$ cat src/rtl/if_id_stage.sv
// IF/ID boundary: PC register, single-outstanding fetch, one-entry skid buffer and the
// IF/ID pipeline register with opcode pre-decode into the immediate-type select.
module if_id_stage #(
  parameter int unsigned       DWIDTH   = 32,
  parameter int unsigned       IWIDTH   = 32,
  parameter logic [DWIDTH-1:0] RESET_PC = '0
) (
  input  logic              clk,
  input  logic              rst,
  output logic              imem_req,
  output logic [DWIDTH-1:0] imem_addr,
  input  logic [IWIDTH-1:0] imem_rdata,
  input  logic              imem_valid,
  input  logic              stall,
  input  logic              flush,
  input  logic [DWIDTH-1:0] redirect_pc,
  output logic              id_valid,
  output logic [DWIDTH-1:0] id_pc,
  output logic [IWIDTH-1:0] id_inst,
  output logic [2:0]        id_immsel,
  output logic              id_illegal
);

  localparam logic [IWIDTH-1:0] Nop = IWIDTH'(32'h0000_0013);

  typedef enum logic [0:0] {StFetch, StSkid} state_e;

  state_e            state_q, state_d;
  logic [DWIDTH-1:0] pc_q, pc_d;
  logic [DWIDTH-1:0] skid_pc_q, skid_pc_d;
  logic [IWIDTH-1:0] skid_inst_q, skid_inst_d;
  logic              id_valid_q, id_valid_d;
  logic [DWIDTH-1:0] id_pc_q, id_pc_d;
  logic [IWIDTH-1:0] id_inst_q, id_inst_d;
  logic [2:0]        id_immsel_q, id_immsel_d;
  logic              id_illegal_q, id_illegal_d;

  logic              accept, load, skid_full;
  logic [IWIDTH-1:0] src_inst;
  logic [DWIDTH-1:0] src_pc;
  logic [2:0]        src_immsel;

  function automatic logic [2:0] immsel_of(input logic [6:0] opcode);
    case (opcode)
      7'b0010011, 7'b0000011, 7'b1100111, 7'b0110011, 7'b1110011: immsel_of = 3'b000;
      7'b0100011:                                                 immsel_of = 3'b001;
      7'b1100011:                                                 immsel_of = 3'b010;
      7'b0110111, 7'b0010111:                                     immsel_of = 3'b011;
      7'b1101111:                                                 immsel_of = 3'b100;
      default:                                                    immsel_of = 3'b111;
    endcase
  endfunction

  // The skid buffer is full exactly when the FSM sits in StSkid.
  assign skid_full  = (state_q == StSkid);
  assign imem_req   = (state_q == StFetch) && !rst;
  assign imem_addr  = pc_q;
  assign accept     = imem_valid && (state_q == StFetch);
  assign load       = !id_valid_q || !stall;
  assign src_inst   = skid_full ? skid_inst_q : imem_rdata;
  assign src_pc     = skid_full ? skid_pc_q : pc_q;
  assign src_immsel = immsel_of(src_inst[6:0]);

  always_comb begin
    state_d      = state_q;
    pc_d         = pc_q;
    skid_pc_d    = skid_pc_q;
    skid_inst_d  = skid_inst_q;
    id_valid_d   = id_valid_q;
    id_pc_d      = id_pc_q;
    id_inst_d    = id_inst_q;
    id_immsel_d  = id_immsel_q;
    id_illegal_d = id_illegal_q;

    if (flush) begin
      state_d      = StFetch;
      pc_d         = redirect_pc;
      id_valid_d   = 1'b0;
      id_inst_d    = Nop;
      id_immsel_d  = 3'b000;
      id_illegal_d = 1'b0;
    end else begin
      if (accept) pc_d = pc_q + DWIDTH'(4);
      if (load) begin
        if (skid_full || accept) begin
          state_d      = StFetch;
          id_valid_d   = 1'b1;
          id_pc_d      = src_pc;
          id_inst_d    = src_inst;
          id_immsel_d  = src_immsel;
          id_illegal_d = (src_immsel == 3'b111);
        end else begin
          // Bubble: payload fields keep their last values.
          id_valid_d = 1'b0;
        end
      end else if (accept) begin
        skid_inst_d = imem_rdata;
        skid_pc_d   = pc_q;
        state_d     = StSkid;
      end
    end
  end

  always_ff @(posedge clk or posedge rst) begin
    if (rst) state_q <= StFetch;
    else     state_q <= state_d;
  end

  always_ff @(posedge clk or posedge rst) begin
    if (rst) begin
      pc_q         <= RESET_PC;
      skid_pc_q    <= '0;
      skid_inst_q  <= Nop;
      id_valid_q   <= 1'b0;
      id_pc_q      <= '0;
      id_inst_q    <= Nop;
      id_immsel_q  <= 3'b000;
      id_illegal_q <= 1'b0;
    end else begin
      pc_q         <= pc_d;
      skid_pc_q    <= skid_pc_d;
      skid_inst_q  <= skid_inst_d;
      id_valid_q   <= id_valid_d;
      id_pc_q      <= id_pc_d;
      id_inst_q    <= id_inst_d;
      id_immsel_q  <= id_immsel_d;
      id_illegal_q <= id_illegal_d;
    end
  end

  assign id_valid   = id_valid_q;
  assign id_pc      = id_pc_q;
  assign id_inst    = id_inst_q;
  assign id_immsel  = id_immsel_q;
  assign id_illegal = id_illegal_q;

endmodule

$ cat config.mk
export PLATFORM = asap7
export DESIGN_NAME = if_id_stage
export DESIGN_NICKNAME = d
export VERILOG_FILES = /design/src/rtl/if_id_stage.sv
export SDC_FILE = /design/constraint.sdc
export NUM_CORES = 1
export LEC_CHECK = 0
export BUFFER_PORTS_ARGS = -buffer_cell BUFx2_ASAP7_75t_R
export CELL_PAD_IN_SITES_DETAIL_PLACEMENT = 0
export CELL_PAD_IN_SITES_GLOBAL_PLACEMENT = 2
export CORE_ASPECT_RATIO = 0.6
export CORE_UTILIZATION = 38
export CORNER = WC
export DETAILED_ROUTE_END_ITERATION = 6
export PLACE_DENSITY_LB_ADDON = 0.1
export SYNTH_ARGS = -nofsm -noshare
export SYNTH_HDL_FRONTEND = slang
export SYNTH_SLANG_ARGS = --single-unit
$ cat constraint.sdc
# times in ps, capacitances in fF
create_clock -name clk -period 1890 [get_ports clk]
set_input_delay 378 -clock clk [delete_from_list [all_inputs] [get_ports clk]]
set_output_delay 378 -clock clk [all_outputs]
set_load 0.5 [all_outputs]
== After elaboration in Yosys (flattened, before gate mapping) ==
Cells that the tools add are included.
Operators by class
  $add $sub $neg: 1
  eq/ne operators: 12
  multiplexer cells: 21
  bitwise logic cells: 3
  reductions and logical operators: 17
Operators by type and width (number)
  $mux W32: 7
  $add A32 B3 Y32 const B: 1
  $eq A7 B7 Y1 const B: 4
  $eq A7 B6 Y1 const B: 3
  $pmux W3 S5: 1
  $eq A7 B5 Y1 const B: 2
  $mux W1: 10
  $mux W3: 3
  $eq A7 B2 Y1 const B: 1
  $reduce_and A3 Y1: 2
  $reduce_bool A2 Y1: 3
  $reduce_or A5 Y1: 1
  $reduce_and A2 Y1: 2
  $eq A3 B3 Y1 const B: 1
  $logic_not A1 Y1: 3
  $ne A3 B2 Y1 const B: 1
  $not A1 Y1: 3
  $reduce_bool A3 Y1: 1
  $logic_and A1 B1 Y1: 2
  $logic_or A1 B1 Y1: 2
  $reduce_or A2 Y1: 1
Word-level totals
  flip-flop bits (word level): 166
  input bits: 69
  output and inout bits: 102
  word-level logic and storage cells: 63

== Depth between registers and ports, before layout ==
Gate-level depths: netlist of run 1.
  word-level depth: 8
  depth in mapped cells: 9
  gate-level depth less buffers: 6

== Worst setup path after synthesis of run 1 ==
OpenSTA, ideal clock, no wires.
  kind: input port to output port
  start point: in rst
  end point: out imem_req
  data arrival time: 1352.0 ps
  slack: 160.0 ps
  cell stages on the path: 2
  path buffers: 0
  cell sequence: INVx1 -> AND2x2
Between the ends
  cells in the longest elaborated chain, start to end: 2
RTL lines
  start, declared: line 9  | input logic rst,
  $logic_not A1 Y1 (no source line)
  $logic_and A1 B1 Y1: line 56  | assign imem_req = (state_q == StFetch) && !rst;
  end, declared: line 10  | output logic imem_req,
Every way passes these cells.

== Final worst setup path of run 1 ==
Ends and elaborated chain as after synthesis.

==> impl_metrics.csv, run 1 <==
group,metric,value,unit
synth,ys_top_cells_by_area,"DFFASRHQNx1 (51%), NAND2x1 (9.4%), OA211x2 (6.2%)",
sta,finalSetupViolCount,0,
setup_path,crit_arrival,581,ps
pwr,power_density,1610,nW/µm²
synth,synth_top_area_share,50.7,%
die,initial_utilization,38.7,%
pwr,ir_drop,0.688,mV
sta,fin_crit,959,ps
sta,hold_viol,0,
sta,tightest_slew,259,ps
clock_network,cts.sinks,166,
worst_hold_path,hold_path_class,"reg -> reg",
routing,ant_nets,0,
routing,vias,8940,
clock_network,cts-root-buf,"BUFx8",
clock_network,ctsHtreeMaxLevel,4,
setup_path,worst-path-max-fanout,49,
place,port-buffer-count,170,
clock_network,cts_setup_buffers,0,
synth,synth_cell_types,33,
synth,synth_seq_area_share,50.7,%
pwr,p_total,242,µW
routing,route.detailed.drc,0,
die,rows,51,
routing,wl_per_cell,2.30,µm
grt,gr-total-overflow,0,
clock_network,clock_path_buffers,2,
sta,slew_violations,0,
status,status,"finished clean",
synth,ys_ff_latch,166,
cells_and_area,drive_gt1_share,36.0,%
synth,synthTopCellsByCount,"DFFASRHQNx1 (166), NAND2x1 (134), INVx1 (108)",
clock_network,clk_latency,114,ps
setup_path,crit_family,"buffers and inverters",
setup_path,cpMaxStageDelayCell,"INVx4",
setup_path,slowest_delay,74,ps
routing,drt_iter0_markers,157,
setup_path,worst_path_most_repeated_cell,"BUFx2",
synth,yosys_warnings,1,
routing,drt-total-wl,2880,µm
place,gp_congestion,0.531,
setup_path,cp_num_buf_inv,3,
synth,netlist_area,124,µm²
die,die_h,16.0,µm
die,pin_count,171,
setup_path,endpoint_kind,"output pin",
grt,grt_usage,8.74,%
setup_path,startpoint_type,"input port",
clock_network,cts-buffers-inserted,17,
sta,fin_tns_setup,0,ps
grt,grt_pass1_vias,8012,
sta,fmax,1040,MHz
sta,grt_setup_unrepaired,"false",
setup_path,crit_chain,"BUFx2, INVx4, AND2x2, BUFx2",
clock_network,cts.clk_slew.worst_paths,20,ps
pwr,p_leak,1370,nW
die,core-area,320,µm²
setup_path,worstSetupPathType,"in -> out",
sta,finalCritPeriodShare,50.7,%
synth,synth_flop_cell,"DFFASRHQNx1",
place,post-dp-hpwl,1930,µm
routing,via_per_inst,7.12,
grt,grt_pass1_wl,4450,µm
setup_path,cp.required,1512,ps
sta,clock_skew,8.95,ps
die,die_x,25.3,µm
clock_network,ctsHoldBuffers,0,
synth,yosysMostFrequentCell,"DFFASRHQNx1",
die,die-area,405,µm²
grt,grt_start_max_net_pins,61,
sta,relSlewSlack,18.9,%
synth,avgSynthCellArea,0.148,µm²
job,drv_cap,0,
synth,synth_cells,837,
clock_network,cts.repair.resized,0,
cells_and_area,nets,1211,
cells_and_area,final_core_util,46.7,%
synth,synthArstFlopShare,100,%
cells_and_area,diodes,0,
synth,synth_top_area_cell,"DFFASRHQNx1",
routing,drt_first_pass_iters,4,
cells_and_area,area_growth,20.7,%
clock_network,cts_tree,"built",
## cells in the final DEF, fill, tap and decap left out, drive strengths merged, types with 25 or more instances in the layout
master	count
OA211	66
INV	122
NAND2	134
DFFASRHQN	166
BUF	202
AO21	69
AND2	32
OA21	69
AOI211	25
TIEHI	166
## power breakdown
| part | switching, mW | internal [mW] |
|---|---|---|
| Sequential | 0.0103 | 0.0897 |
| Combinational | 0.0235 | 0.0288 |
| Clock | 0.0354 | 0.0526 |
## worst paths after layout
path	end	from	slack [ps]	cells after the start
min	id_inst[14]	id_inst[14]	91	1
min reg2reg	id_inst[14]	id_inst[14]	91	1
max	imem_req	rst	931	4
max reg2reg	skid_inst_q[30]	skid_full	1203	5
min in group asynchronous	id_inst[9]	rst	308	2
max in group asynchronous	skid_inst_q[0]	rst	1316	3
## sequential cells by signal (all words and copies together) (netlist names)
| name | cells |
|---|---|
| id_inst | 32 |
| id_pc | 32 |
| imem_addr | 32 |
| skid_inst_q | 32 |
| skid_pc_q | 32 |
| id_immsel | 3 |
| id_illegal | 1 |
| id_valid | 1 |
| skid_full | 1 |
## cell families after synthesis
kind of cell	synth area share (%)
AOI/OAI and AO/OA	22.4
and+or+nand+nor	16.4
buffers and inverters	7.71
DFF	50.7
xor gates and xnor gates	2.81
other	0.0352
## per-stage QoR
| step | std cells | worst slack [ps] | area [µm²] | hold slack, ps |
|---|---|---|---|---|
| finish | 1256 | 931 | 150 | 91.3 |
| detailed placement | 1225 | 912 | 143 | 91.2 |
| CTS | 1256 | 933 | 150 | 92.5 |
| floorplan | 1002 | 160 | 131 | 87.7 |
| global route | 1256 | 921 | 150 | 95.2 |
| global placement | 1225 | 916 | 143 | 91.4 |
## metal layers
metal  up-vias  GRT usage (%)  routed length [µm]
M1        3205              -                   -
M5           0           2.29                 102
M7           -              0                   0
M2        5164           22.5                1290
M6           0              0                   0
M4         129           3.20                 213
M3         442           15.3                1280
## worst reg2reg max path, delay by kind of cell, from the launching register on
family	cells	stage delay (ps)
and+or+nand+nor	2	197
buffers and inverters	2	243
DFF	1	110
AOI/OAI and AO/OA	1	103
## layout make-up
type,instances,area (µm²)
multi-input cells,498,51.6
flip-flops and latches,166,62.9
tie cells,166,7.26
well taps,102,2.97
inverters,110,4.93
repair buffers,183,13.5
clock inverters,12,0.948
clock buffers,19,5.69
fillers,1682,171
Note: power is estimated with default switching activity, not from simulation.
==> run 2, diff against run 1 <==
- CORE_UTILIZATION: 38 -> 34
- clock period: 1890 -> 794 ps (I/O delays scaled with it)
==> run 2 against run 1 <==
Net effect:
- utilization is 4.7 points lower
- clock power grew to 2.5 times the previous value
- first-iteration DRC count is 40% higher
- critical path depth is 1 lower
- sequential share of layout area is 0.29 points lower
- via count is 0.15% higher
- non-clock buffer count is 2 higher
- critical path type is now reg -> out
- largest cell class unchanged
==> impl_metrics.csv, run 2 (synthesis results as in run 1) <==
group,metric,value,unit
die,rows,54,
pwr,combPwrFrac,21.5,%
grt,grt_pass1_vias,7963,
job,drv_cap,0,
routing,drt_first_pass_iters,4,
sta,finalSetupViolCount,0,
cells_and_area,fin_cells,1265,
clock_network,clk_latency,115,ps
clock_network,cts_tree,"built",
cells_and_area,final_common_cell,"BUFx2",
routing,drt-total-wl,3020,µm
die,pin_count,171,
pwr,p_leak,1390,nW
sta,hold_viol,0,
cells_and_area,area_growth,21.5,%
sta,fin_tns_setup,0,ps
setup_path,worst-path-max-fanout,33,
clock_network,cts.clk_slew.worst_paths,22,ps
status,status,"finished clean",
cells_and_area,multi_input_area,51.6,µm²
setup_path,cp.required,635,ps
setup_path,endpoint_kind,"output pin",
sta,tightest_slew,245,ps
die,die_x,26.7,µm
cells_and_area,final_cell_mix,"BUFx2 (178), DFFASRHQNx1 (166), TIEHIx1 (166)",
clock_network,cts.repair.resized,0,
die,initial_utilization,34.6,%
place,dp_cells,1233,
pwr,switchingPower,171,µW
cells_and_area,nets,1213,
worst_hold_path,hold_path_class,"in -> async",
routing,via_per_inst,7.08,
cells_and_area,seq_area,62.9,µm²
pwr,swShare,29.2,%
sta,finalCritPeriodShare,76.9,%
clock_network,ctsHoldBuffers,0,
pwr,p_int,415,µW
sta,fin_crit,611,ps
grt,grt_usage,8.23,%
cells_and_area,diodes,0,
pwr,power_frac_clock,38.0,%
grt,grt_pass1_wl,4550,µm
setup_path,startpoint_type,"flip-flop",
setup_path,reg2reg_depth,6,
die,die-area,448,µm²
grt,gr-total-overflow,0,
sta,relSlewSlack,23.3,%
cells_and_area,fillCellCount,1877,
clock_network,ctsHtreeMaxLevel,4,
clock_network,cts.sinks,166,
routing,vias,8953,
grt,grt_start_max_net_pins,66,
pwr,power_density,3890,nW/µm²
clock_network,clock_path_buffers,2,
routing,route.detailed.drc,0,
die,core-area,359,µm²
routing,drt_iter0_markers,220,
routing,wl_per_cell,2.38,µm
cells_and_area,drive_gt1_share,36.2,%
pwr,ir_drop,1.80,mV
sta,grt_setup_unrepaired,"false",
setup_path,crit_arrival,452,ps
place,post-dp-hpwl,2000,µm
routing,ant_nets,0,
clock_network,cts-buffers-inserted,17,
place,gp_congestion,0.546,
sta,slew_violations,0,
clock_network,cts_setup_buffers,0,
sta,clock_skew,8.85,ps
setup_path,worstSetupPathType,"reg -> out",
pwr,power_frac_seq,40.6,%
sta,fmax,1640,MHz
place,port-buffer-count,170,
die,die_h,16.8,µm
clock_network,cts-root-buf,"BUFx8",
## run 2: layout make-up
cell class | instances | share of cell area [%]
sequential | 166 | 41.7
inverter | 110 | 3.31
clock inverter | 11 | 0.725
timing repair buffer | 185 | 9.17
multi-input combinational | 498 | 34.2
tap | 108 | 2.09
clock buffer | 21 | 3.97
tie | 166 | 4.81
## run 2: final timing paths
path | start | endpoint | slack, ps
max reg2reg | skid_full | id_pc[7] | 185
min reg2reg | id_inst[17] | id_inst[17] | 91
max | skid_full | imem_req | 183
max in group asynchronous | rst | skid_inst_q[4] | 479
min in group clk | redirect_pc[15] | imem_addr[15] | 73
min | rst | id_inst[8] | 58
## run 2: critical path, cell delays in order, from the launching register on
cell         delay [ps]
DFFASRHQNx1         121
BUFx2               114
AND2x2               68
BUFx2                30
## run 2: per-stage QoR
| stage | cell area, µm² | power, mW | setup slack (ps) | util, % | hold slack [ps] |
|---|---|---|---|---|---|
| 2_1_floorplan | 131 | 0.334 | 121 | - | 87.7 |
| 3_3_place_gp | 144 | 0.368 | 181 | 40.0 | 92.0 |
| 3_5_place_dp | 144 | 0.368 | 180 | 40.0 | 91.2 |
| 4_1_cts | 151 | 0.591 | 175 | 42.0 | 60.5 |
| 5_1_grt | 151 | 0.608 | 148 | 42.0 | 55.8 |
| 6_report | 151 | 0.587 | 183 | 42.0 | 58.4 |
## run 2: layer usage
layer / wire length (µm) / part of all wire (%) / global-route usage, % / vias up
M4: 207 / 6.9 / 2.76 / 137
M5: 130 / 4.3 / 2.47 / 0
M3: 1310 / 43 / 14.2 / 459
M2: 1370 / 45 / 21.4 / 5150
M7: 0 / 0 / 0 / -
M1: - / - / - / 3207
M6: 0 / 0 / 0 / 0
## run 2: power by group through the flow
stage | Combinational [mW] | Sequential [mW] | Clock, mW
CTS | 0.128 | 0.238 | 0.225
finish | 0.126 | 0.238 | 0.223
global route | 0.135 | 0.241 | 0.232
detailed placement | 0.127 | 0.241 | 0
global placement | 0.127 | 0.242 | 0
floorplan | 0.0954 | 0.238 | 0
==> run 3, diff against run 2 <==
- CORE_UTILIZATION: 34 -> 38
- clock period: 794 -> 580 ps (I/O delays scaled with it)
==> run 3 against run 2 <==
Net effect:
- first-iteration DRC count is 6.4% lower
- register-to-register slack worse by 110 ps
- combinational power grew 37%
- cell count is 0.24% lower
- clock skew increased by 1.8 ps
- sequential power up 37%
- utilization grew 5.2 points
- total power up 39%
- cell area up 0.31%
- critical path type unchanged
- largest cell class unchanged
- highest routed layer unchanged
==> impl_metrics.csv, run 3 (synthesis results as in run 1) <==
group,metric,value,unit
sta,clock_skew,10.7,ps
sta,grt_setup_unrepaired,"false",
setup_path,cp.required,464,ps
cells_and_area,final_cell_mix,"BUFx2 (178), DFFASRHQNx1 (166), TIEHIx1 (166)",
sta,slew_violations,0,
sta,setup_slack,33.5,ps
routing,drt_first_pass_iters,4,
sta,finalSetupViolCount,0,
place,post-dp-hpwl,1940,µm
clock_network,cts-root-buf,"BUFx8",
sta,tightest_slew,206,ps
routing,wl_per_cell,2.25,µm
grt,grt_pass1_vias,7873,
routing,wl_m2,1280,µm
routing,via_per_inst,7.00,
die,die-area,405,µm²
pwr,p_leak,1400,nW
sta,hold_viol,0,
cells_and_area,area_growth,21.9,%
sta,relSlewSlack,35.5,%
setup_path,reg2reg_setup_slack,71,ps
place,gp_congestion,0.547,
pwr,combPwrFrac,21.1,%
cells_and_area,drive_gt1_share,36.4,%
clock_network,clock_path_buffers,2,
cells_and_area,final_common_cell,"BUFx2",
pwr,p_int,588,µW
sta,fmax,1830,MHz
worst_hold_path,hold_path_class,"in -> async",
cells_and_area,diodes,0,
setup_path,worst-path-max-fanout,31,
die,core-area,320,µm²
die,pin_count,171,
clock_network,cts-buffers-inserted,17,
clock_network,ctsHtreeMaxLevel,4,
grt,gr-total-overflow,0,
setup_path,startpoint_type,"flip-flop",
die,die_h,16.0,µm
routing,drt_iter0_markers,206,
status,status,"finished clean",
setup_path,worstSetupPathType,"reg -> out",
sta,fin_crit,547,ps
clock_network,clk_latency,115,ps
job,drv_cap,0,
setup_path,reg2reg_depth,6,
place,dp_slack,78.1,ps
pwr,switchingPower,225,µW
die,rows,51,
clock_network,cts.clk_slew.worst_paths,20,ps
grt,grt_pass1_wl,4350,µm
pwr,power_density,5380,nW/µm²
routing,wl_m3,1240,µm
grt,grt_usage,8.42,%
clock_network,ctsHoldBuffers,0,
sta,fin_tns_setup,0,ps
grt,grt_start_max_net_pins,76,
die,initial_utilization,38.7,%
routing,vias,8830,
cells_and_area,final_core_util,47.2,%
setup_path,endpoint_kind,"output pin",
place,port-buffer-count,170,
routing,drt-total-wl,2840,µm
clock_network,cts_tree,"built",
cells_and_area,nets,1216,
sta,finalCritPeriodShare,94.2,%
routing,ant_nets,0,
clock_network,cts_setup_buffers,0,
pwr,swShare,27.6,%
routing,wl_m4,194,µm
clock_network,cts.repair.resized,0,
pwr,ir_drop,2.39,mV
pwr,power_frac_seq,40.0,%
die,die_x,25.3,µm
pwr,power_frac_clock,38.9,%
setup_path,crit_arrival,431,ps
routing,route.detailed.drc,0,
clock_network,cts.sinks,166,
==> run 3: per-stage QoR <==
| step | std cells | cell area, µm² | hold WS [ps] | total power, mW |
|---|---|---|---|---|
| after floorplan | 1002 | 131 | 87.7 | 0.456 |
| after CTS | 1262 | 151 | 25.8 | 0.822 |
| after global placement | 1230 | 144 | 91.7 | 0.502 |
| final | 1262 | 151 | 27.6 | 0.815 |
| after detailed placement | 1230 | 144 | 90.8 | 0.502 |
| after global routing | 1262 | 151 | 27.2 | 0.841 |
==> run 3: final cells by class <==
cell class	instances	area (µm²)
Clock buffer	25	6.88
Inverter	110	4.99
Fill cell	1704	169
Tie cell	166	7.26
Tap cell	102	2.97
Sequential cell	166	62.9
Timing Repair Buffer	188	14.1
Multi-Input combinational cell	498	51.6
Clock inverter	7	0.627
==> run 3: metal layers <==
| layer | part of all wire (%) | vias up | GRT usage, % |
|---|---|---|---|
| M7 | 0 | - | 0 |
| M1 | - | 3214 | - |
| M2 | 45 | 5035 | 21.9 |
| M6 | 0 | 0 | 0 |
| M3 | 44 | 448 | 14.5 |
| M4 | 6.8 | 133 | 2.66 |
| M5 | 4.2 | 0 | 2.76 |
==> run 3: power by group through the flow <==
stage	clock network [mW]	registers [mW]	logic, mW
5_1_grt	0.330	0.329	0.183
4_1_cts	0.323	0.326	0.174
3_5_place_dp	0	0.330	0.173
3_3_place_gp	0	0.330	0.172
6_report	0.317	0.326	0.172
2_1_floorplan	0	0.326	0.130
==> run 3: final timing paths <==
kind / endpoint / start
max: imem_req / skid_full
min: id_inst[10] / rst
max reg2reg: imem_addr[27] / imem_addr[3]
min reg2reg: id_inst[12] / id_inst[12]
max in group asynchronous: id_inst[0] / rst
min in group clk: imem_addr[15] / redirect_pc[15]
==> run 3: critical path, stage by stage, from the launching register on <==
cell and delay (ps):
DFFASRHQNx1 140, BUFx5 89, AND2x2 51, BUFx2 28
